**config.mk**
```make
export PLATFORM = asap7
export DESIGN_NAME = fetch_decode_ctrl
export DESIGN_NICKNAME = d
export VERILOG_FILES = /design/src/rtl/fetch_decode_ctrl.sv
export SDC_FILE = /design/constraint.sdc
export NUM_CORES = 1
export LEC_CHECK = 0
export BUFFER_PORTS_ARGS = -buffer_cell BUFx2_ASAP7_75t_R
export CORE_UTILIZATION = 40
export CORNER = TC
export DETAILED_ROUTE_END_ITERATION = 6
export PLACE_DENSITY = 0.71
export SLEW_MARGIN = 15
export SYNTH_ARGS = -nofsm -noshare
export SYNTH_HDL_FRONTEND = slang
export SYNTH_SLANG_ARGS = --single-unit
```
**constraint.sdc**
```tcl
# times in ps, capacitances in fF
create_clock -name clk_i -period 420 [get_ports clk_i]
set_clock_uncertainty 10 [all_clocks]
set_input_delay 42 -clock clk_i [delete_from_list [all_inputs] [get_ports clk_i]]
set_output_delay 42 -clock clk_i [all_outputs]
set_load 1 [all_outputs]
```
**src/rtl/fetch_decode_ctrl.sv**
```systemverilog
// fetch_decode_ctrl: IF/ID hazard and sequencing controller.
// Each cycle it decides whether PC and IF/ID advance, hold or flush, and
// whether ID/EX receives a bubble. It covers load-use stalls (multi-cycle),
// instruction-memory wait states and taken-branch redirects from EX.
// Optional build macro HAZARD_PERF_CNT_EN adds saturating event counters.
//
// state     | meaning
// ----------+---------------------------------------------------------
// INIT      | first cycle out of reset, pipeline front end held at NOP
// RUN       | normal issue, hazards evaluated every cycle
// LU_STALL  | remaining cycles of a load-use stall, counter running
// IMEM_WAIT | fetch outstanding, ID drains while IF/ID holds NOP
module fetch_decode_ctrl #(
    parameter int          LOAD_LAT  = 1,
    parameter logic [31:0] NOP_INSTR = 32'h0000_0013
) (
    input  logic        clk_i,
    input  logic        reset_i,
    input  logic [4:0]  id_rs1_i,
    input  logic [4:0]  id_rs2_i,
    input  logic        id_use_rs1_i,
    input  logic        id_use_rs2_i,
    input  logic        ex_memread_i,
    input  logic [4:0]  ex_rd_i,
    input  logic        ex_branch_taken_i,
    input  logic        imem_ready_i,
    output logic        pc_we_o,
    output logic        pc_sel_o,
    output logic        fd_we_o,
    output logic        fd_flush_o,
    output logic        de_bubble_o,
    output logic        imem_abort_o,
`ifdef HAZARD_PERF_CNT_EN
    output logic [31:0] stall_cnt_o,
    output logic [31:0] flush_cnt_o,
    output logic [31:0] wait_cnt_o,
`endif
    output logic [1:0]  state_o
);

    // Reject parameter values the stall counter or the IF/ID flush path cannot honour.
    if (LOAD_LAT < 1 || LOAD_LAT > 7) begin : g_bad_load_lat
        $error("fetch_decode_ctrl: LOAD_LAT must be within 1..7");
    end
    if (NOP_INSTR[1:0] != 2'b11) begin : g_bad_nop
        $error("fetch_decode_ctrl: NOP_INSTR is not a 32-bit encoding");
    end

    typedef enum logic [1:0] {
        S_INIT      = 2'd0,
        S_RUN       = 2'd1,
        S_LU_STALL  = 2'd2,
        S_IMEM_WAIT = 2'd3
    } state_e;

    localparam logic [2:0] LU_RELOAD = 3'(LOAD_LAT - 1);

    state_e     state_q, state_d;
    logic [2:0] cnt_q, cnt_d;
    logic       lu_hz;
    logic       br;

    assign br    = ex_branch_taken_i;
    assign lu_hz = ex_memread_i && (ex_rd_i != 5'd0) &&
                   ((id_use_rs1_i && (id_rs1_i == ex_rd_i)) ||
                    (id_use_rs2_i && (id_rs2_i == ex_rd_i)));

    // Next state, stall counter and output decode (branch > load-use > imem wait).
    always_comb begin
        state_d      = state_q;
        cnt_d        = cnt_q;
        pc_we_o      = 1'b0;
        pc_sel_o     = 1'b0;
        fd_we_o      = 1'b0;
        fd_flush_o   = 1'b0;
        de_bubble_o  = 1'b0;
        imem_abort_o = 1'b0;
        case (state_q)
            S_INIT: begin
                fd_we_o     = 1'b1;
                fd_flush_o  = 1'b1;
                de_bubble_o = 1'b1;
                state_d     = S_RUN;
            end
            S_RUN: begin
                if (br) begin
                    pc_we_o     = 1'b1;
                    pc_sel_o    = 1'b1;
                    fd_we_o     = 1'b1;
                    fd_flush_o  = 1'b1;
                    de_bubble_o = 1'b1;
                end else if (lu_hz) begin
                    de_bubble_o = 1'b1;
                    if (LOAD_LAT > 1) begin
                        state_d = S_LU_STALL;
                        cnt_d   = LU_RELOAD;
                    end
                end else if (!imem_ready_i) begin
                    fd_we_o    = 1'b1;
                    fd_flush_o = 1'b1;
                    state_d    = S_IMEM_WAIT;
                end else begin
                    pc_we_o = 1'b1;
                    fd_we_o = 1'b1;
                end
            end
            S_LU_STALL: begin
                if (br) begin
                    pc_we_o     = 1'b1;
                    pc_sel_o    = 1'b1;
                    fd_we_o     = 1'b1;
                    fd_flush_o  = 1'b1;
                    de_bubble_o = 1'b1;
                    cnt_d       = 3'd0;
                    state_d     = S_RUN;
                end else begin
                    de_bubble_o = 1'b1;
                    cnt_d       = cnt_q - 3'd1;
                    if (cnt_q == 3'd1) begin
                        state_d = S_RUN;
                    end
                end
            end
            S_IMEM_WAIT: begin
                if (br) begin
                    pc_we_o      = 1'b1;
                    pc_sel_o     = 1'b1;
                    fd_we_o      = 1'b1;
                    fd_flush_o   = 1'b1;
                    de_bubble_o  = 1'b1;
                    imem_abort_o = 1'b1;
                    state_d      = S_RUN;
                end else if (imem_ready_i) begin
                    pc_we_o = 1'b1;
                    fd_we_o = 1'b1;
                    state_d = S_RUN;
                end else begin
                    fd_we_o    = 1'b1;
                    fd_flush_o = 1'b1;
                end
            end
            default: begin
                state_d = S_INIT;
                cnt_d   = 3'd0;
            end
        endcase
    end

    // State and stall counter registers.
    always_ff @(posedge clk_i or negedge reset_i) begin
        if (!reset_i) begin
            state_q <= S_INIT;
            cnt_q   <= 3'd0;
        end else begin
            state_q <= state_d;
            cnt_q   <= cnt_d;
        end
    end

    assign state_o = state_q;

`ifdef HAZARD_PERF_CNT_EN
    logic        stall_ev, flush_ev, wait_ev;
    logic [31:0] stall_cnt_q, flush_cnt_q, wait_cnt_q;

    assign stall_ev = !br && ((state_q == S_LU_STALL) || ((state_q == S_RUN) && lu_hz));
    assign flush_ev = br && (state_q != S_INIT);
    assign wait_ev  = (state_q == S_IMEM_WAIT);

    // Saturating event counters; they hold at all-ones instead of wrapping.
    always_ff @(posedge clk_i or negedge reset_i) begin
        if (!reset_i) begin
            stall_cnt_q <= 32'd0;
            flush_cnt_q <= 32'd0;
            wait_cnt_q  <= 32'd0;
        end else begin
            if (stall_ev && (stall_cnt_q != 32'hFFFF_FFFF)) stall_cnt_q <= stall_cnt_q + 32'd1;
            if (flush_ev && (flush_cnt_q != 32'hFFFF_FFFF)) flush_cnt_q <= flush_cnt_q + 32'd1;
            if (wait_ev  && (wait_cnt_q  != 32'hFFFF_FFFF)) wait_cnt_q  <= wait_cnt_q  + 32'd1;
        end
    end

    assign stall_cnt_o = stall_cnt_q;
    assign flush_cnt_o = flush_cnt_q;
    assign wait_cnt_o  = wait_cnt_q;
`endif

endmodule

```
==> results.ini, run 1 <==
[setup_path]
required_ps=368
r2r_slack_ps=193
critical_path_class=reg -> out
cpPeakStageDelay_ps=82
crit_family=flip-flops
start_kind=flop
critical_path_depth=5
crit_path_end_kind=primary output
ff2ff_path_depth=4
crit_path_end=pc_we_o
crit_chain=INVx5 > OA21x2 > OR3x1 > OA21x2 > BUFx2
timing.rr.start=state_o[0]
cp.buffers_inverters=2
cp.arrival_ps=239
slowest_stage=DFFASRHQNx1
r2r-end=state_o[1]
startpoint=state_o[0]
path_common_cell=OA21x2
crit_path_max_fanout=10

[global_route]
grt_pass1_wl_microns=276
grt_max_degree=11
grt-ovfl-total=0
track_usage_pct=5.18
grt_pass1_vias=705

[layout]
final_cell_area_sq_um=11.2
final_common_cell=BUFx2
areaGrowthSynthToFinish_pct=44.8
ff_latch_area_sq_um=1.90
layout-drive-gt1-share_pct=57.6
antenna_cells=0
layout_common_cells=BUFx2, XNOR2x2, AO21x1
multi_input_area_sq_um=5.32
nets=122
fillers=117

[yosys]
ys_seq_area_share_pct=24.6
yosysUniqueCellTypes=23
postSynthCellCount=62
yosysWarningCount=1
syn_area_sq_um=7.71
syn_area_per_cell_sq_um=0.124
ys_ff_latch=5

[clock_tree]
clkSinkCount=5
cts.root.buffer_cell=BUFx2
worstSkewPairLatency_ps=35
cts_tree=done
cts_hold_buf=1
postCtsSetupRepairBufs=0
cts_made_buffers=3
clock_path_buffers=2
cts_resized=0
htreeDepth=1
clk_pin_slew_ps=11

[route]
wl_m2_microns=56
routed_wirelength_microns=157
drtAntennaViolNets=0
wl_m3_microns=64
topRoutingLayerUsed=M5
vias_per_cell=5.25
drcViolationCount=0
first_pass_iters=2
vias=677
wire_per_inst_microns=1.22
wl_m4_microns=19
drt_iter0_drc=8

[placement]
placed_area_sq_um=10.8
place_hpwl_microns=140
place_congestion=0.488
numPortBuffers=29

[floorplan]
ios=30
die_w_microns=6.39
fp.dieH_microns=6.39
die_area_sq_um=40.8
initial_core_util_pct=44.1
core-area_sq_um=17.5
num_rows=15

[power_and_ir_drop]
ir_worst_vdd_uv=935
p_per_area_mw_per_mm2=3920
p_leak_uw=0.00872
total_power_uw=43.8

[hold_path]
min_path_type=in -> async

[outcome]
status=finished, final reports clean

[sta]
tightest_slew_ps=66.2
setup_viol=0
finalHoldViolations=0
report.final.slew_viol_count=0
post-route-min-period_ps=291
finalCritPeriodShare_pct=69.4
slew_headroom_pct=79.3
whs_ps=5.20
setup-tns-final_ps=0
max_freq_mhz=3430
rsz0062_at_grt=no

[flow_run]
maxCapViolCount=0

where the power goes:
part / internal (uW) / leakage, uW / total [uW] / switching (uW)
registers: 11.9 / 0.000964 / 12.2 / 0.367
clock network: 9.51 / 0.000273 / 14.7 / 5.24
logic: 10.2 / 0.00749 / 16.8 / 6.58
total: 31.6 / 0.00872 / 43.8 / 12.2
layer usage:
metal / vias up / track usage, %
M4: 14 / 2.65
M2: 329 / 10.8
M5: 0 / 4.28
M1: 282 / -
M7: - / 0
M3: 52 / 8.24
M6: 0 / 0
layout make-up:
cell class / count / share of cell area (%)
multi-input cells: 48 / 47.7
repair buffers: 30 / 19.6
flip-flops and latches: 5 / 17.0
well taps: 30 / 7.83
inverters: 7 / 3.39
clock buffers: 4 / 2.61
tie cells: 5 / 1.96
state kept, by name, indices dropped and copies added, names as in the netlist:
signal,count
state_o,2
cnt_q,3
Yosys cell counts:
| master | count | area [sq um] |
|---|---|---|
| AND2x2 | 3 | 0.262 |
| AND3x1 | 2 | 0.175 |
| AND4x1 | 2 | 0.204 |
| AO21x1 | 8 | 0.700 |
| AOI21x1 | 1 | 0.117 |
| AOI22x1 | 1 | 0.146 |
| BUFx2 | 1 | 0.0729 |
| DFFASRHQNx1 | 5 | 1.90 |
| INVx1 | 5 | 0.219 |
| INVx2 | 1 | 0.0583 |
| INVx5 | 1 | 0.102 |
| NAND2x1 | 2 | 0.175 |
| NOR2x1 | 2 | 0.175 |
| OA211x2 | 1 | 0.117 |
| OA21x2 | 5 | 0.510 |
| OAI21x1 | 3 | 0.350 |
| OR2x2 | 1 | 0.0875 |
| OR2x4 | 1 | 0.117 |
| OR3x1 | 3 | 0.262 |
| OR4x1 | 2 | 0.204 |
| OR5x1 | 1 | 0.117 |
| TIEHIx1 | 1 | 0.0437 |
| XNOR2x2 | 10 | 1.60 |
cells by family after synthesis:
| group | count (synthesis) | synth area share [%] |
|---|---|---|
| compound gates | 19 | 25.1 |
| simple gates | 19 | 23.1 |
| xor+xnor | 10 | 20.8 |
| buf+inv | 8 | 5.86 |
| flops | 5 | 24.6 |
| other cells | 1 | 0.567 |
stage by stage:
step,instances,util (%),setup slack (ps)
2_1_floorplan,66,-,190
3_3_place_gp,124,61.8,171
3_5_place_dp,124,61.8,168
4_1_cts,129,63.8,129
5_1_grt,129,63.8,120
6_report,129,63.8,129
worst min-delay path by stage:
stage | end | cells past startpoint | slack (ps) | startpoint
finish | cnt_q[1] | 2 | 5 | reset_i
global route | cnt_q[0] | 2 | 6 | reset_i
CTS | cnt_q[2] | 2 | 4 | reset_i
detailed placement | cnt_q[2] | 1 | 28 | reset_i
global placement | cnt_q[2] | 1 | 28 | reset_i
floorplan | cnt_q[0] | 0 | 11 | reset_i
worst register-to-register path, stage by stage, from the launching register on:
cell and delay (ps):
DFFASRHQNx1 82, INVx5 20, OR4x1 49, AO21x1 26
OA211x2 35
Note: power is estimated with default switching activity, not from simulation.
==> run 2, diff against run 1 <==
--- a/config.mk
+++ b/config.mk
@@ -5,11 +5,12 @@
 export SDC_FILE = /design/constraint.sdc
 export NUM_CORES = 1
 export LEC_CHECK = 0
+export ABC_AREA = 1
 export BUFFER_PORTS_ARGS = -buffer_cell BUFx2_ASAP7_75t_R
 export CORE_UTILIZATION = 40
 export CORNER = TC
 export DETAILED_ROUTE_END_ITERATION = 6
-export PLACE_DENSITY = 0.71
+export PLACE_DENSITY = 0.72
 export SLEW_MARGIN = 15
 export SYNTH_ARGS = -nofsm -noshare
 export SYNTH_HDL_FRONTEND = slang
==> constraint.sdc (replaced) <==
# times in ps, capacitances in fF
create_clock -name clk_i -period 240 [get_ports clk_i]
set_clock_uncertainty 10 [all_clocks]
set_input_delay 24 -clock clk_i [delete_from_list [all_inputs] [get_ports clk_i]]
set_output_delay 24 -clock clk_i [all_outputs]
set_load 1 [all_outputs]
==> run 2 against run 1 <==
Compared with the run above: register-to-register slack lost 190 ps; critical endpoint unchanged; design area grew 16%; global-route usage shrank 0.37 points; non-clock buffer count grew 8; core utilization grew 1.6 points.
==> results.ini, run 2 <==
[setup_path]
crit_path_max_fanout=4
required_ps=206
ff2ff_path_depth=7
r2r_slack_ps=8
cp.arrival_ps=201
start_kind=flop
crit_path_end_kind=primary output
critical_path_class=reg -> out
timing.rr.start=state_o[0]
r2r-end=cnt_q[2]

[clock_tree]
htreeDepth=1
worstSkewPairLatency_ps=37
clkSinkCount=5
cts_made_buffers=3
clock_path_buffers=2
cts.root.buffer_cell=BUFx2
clk_pin_slew_ps=14
cts_tree=done

[global_route]
grt_pass1_vias=710
grt_pass1_wl_microns=274
grt-ovfl-total=0
track_usage_pct=4.81
grt_max_degree=6

[sta]
setup-tns-final_ps=0
worst_slack_ps=5.27
tightest_slew_ps=47.7
setup_viol=0
report.final.slew_viol_count=0
max_freq_mhz=4260
rsz0062_at_grt=yes
finalHoldViolations=0
slew_headroom_pct=85.1
finalCritPeriodShare_pct=97.8
post-route-min-period_ps=235

[route]
drcViolationCount=0
wl_m4_microns=25
wire_per_inst_microns=1.11
vias=675
wl_m3_microns=76
drtAntennaViolNets=0
drt_iter0_drc=2
routed_wirelength_microns=160
vias_per_cell=4.69
wl_m2_microns=54
first_pass_iters=2

[layout]
final_common_cell=BUFx2
layout_common_cells=BUFx2, XNOR2x1, NAND2x1
layout-drive-gt1-share_pct=49.1
antenna_cells=0
largest_reg_flops=3
areaGrowthSynthToFinish_pct=49.3
nets=135
final_cell_area_sq_um=13.0
regMostFlops=cnt_q

[yosys]
syn_area_per_cell_sq_um=0.130
yosysUniqueCellTypes=20
synthArstFlopShare_pct=100
ys_seq_area_share_pct=21.8
yosysTopAreaCellShare_pct=22.1
synth_flop_cell=DFFASRHQNx1
ys_ff_latch=5
yosysWarningCount=1
postSynthCellCount=67
synth_commonest_cells=XNOR2x1, NAND2x1, NOR2x1
synth_area_leaders=XNOR2x1, DFFASRHQNx1, NAND2x1, OAI21x1, NOR2x1
synth.most_common_cell=XNOR2x1
syn_area_sq_um=8.69
synth_area_leader_cell=XNOR2x1

[placement]
place_congestion=0.471
placed_area_sq_um=11.9
place_ws_ps=1.72
numPortBuffers=29
place_hpwl_microns=145

[power_and_ir_drop]
p_leak_uw=0.0105
ir_worst_vdd_uv=4240
p_per_area_mw_per_mm2=7180

[hold_path]
whs_path_depth=3
worstHoldStart=ex_branch_taken_i
hold_end=cnt_q[0]
min_path_type=in -> reg

[flow_run]
maxCapViolCount=0

[floorplan]
initial_core_util_pct=43.8
die_w_microns=6.66
core-area_sq_um=19.8
num_rows=16
fp.dieH_microns=6.66
ios=30
die_area_sq_um=44.4

[outcome]
status=finished, final reports clean

## run 2: cell types whose count changed after synthesis, moves of 3 or more
cell     previous run  this run
NAND2x1             2        10
XNOR2x2            10         0
OAI21x1             3         6
AO21x1              8         3
NOR2x1              2         7
XNOR2x1             0        11
## run 2: what timing repair did
action                     CTS  global route
setup endpoints to repair    6             5
hold endpoints to repair     6             4
setup buffers                3             1
gates resized for setup      0             4
hold buffers                 3             1
pin swaps                    1             2
## run 2: report_power, final
group          switching [uW]  total [uW]  leakage (uW)  internal, uW
clock                    11.1        41.2      0.000512          30.0
combinational            16.7        33.6       0.00909          16.9
sequential              0.637        18.4      0.000856          17.8
## run 2: worst max-delay path by stage
stage                    start    endpoint  slack (ps)  cells after the start
global route        state_o[1]     pc_we_o          -6                      4
detailed placement  state_o[0]  state_o[0]           2                      6
finish              state_o[1]     pc_we_o           5                      4
global placement    state_o[0]  state_o[0]           3                      6
floorplan           state_o[1]    cnt_q[2]          20                      7
CTS                 state_o[1]  fd_flush_o           3                      4
## run 2: layer usage
layer / global-route usage [%] / part of all wire (%)
M6: 0 / 0
M2: 9.12 / 34
M7: 0 / 0
M4: 4.27 / 16
M3: 9.44 / 48
M5: 0.895 / 2.5
## run 2: kinds of logic (layout without fill, tap and decap cells)
logic type | Yosys count | in the layout | synth area share, %
AO/OA/AOI/OAI | 16 | 16 | 21.6
other | 1 | 5 | 0.503
AND/OR/NAND/NOR | 25 | 25 | 27.5
buffers and inverters | 9 | 50 | 6.38
XOR/XNOR | 11 | 11 | 22.1
flip-flops | 5 | 5 | 21.8
## run 2: through the flow
step | utilization, % | total power [uW] | hold slack [ps] | instances
finish | 65.4 | 93.2 | 11.3 | 144
global route | 65.4 | 96.7 | 10.3 | 144
CTS | 64.3 | 93.1 | 0.0952 | 142
detailed placement | 59.8 | 49.9 | 10.3 | 132
global placement | 59.8 | 49.8 | 10.2 | 132
floorplan | - | 37.3 | -7.16 | 71
## run 2: worst max-delay path: stages (launching register included)
cell and delay, ps:
DFFASRHQNx1 72, NOR2x1 29, AOI21x1 29, OAI21x1 14, BUFx3 20
## run 2: layout make-up
class	count	area [sq um]
fill	121	6.85
clock buffer	4	0.423
sequential	5	1.90
inverter	8	0.408
tie	5	0.219
tap	32	0.933
timing repair buffer	38	2.90
multi-input combinational	52	6.20
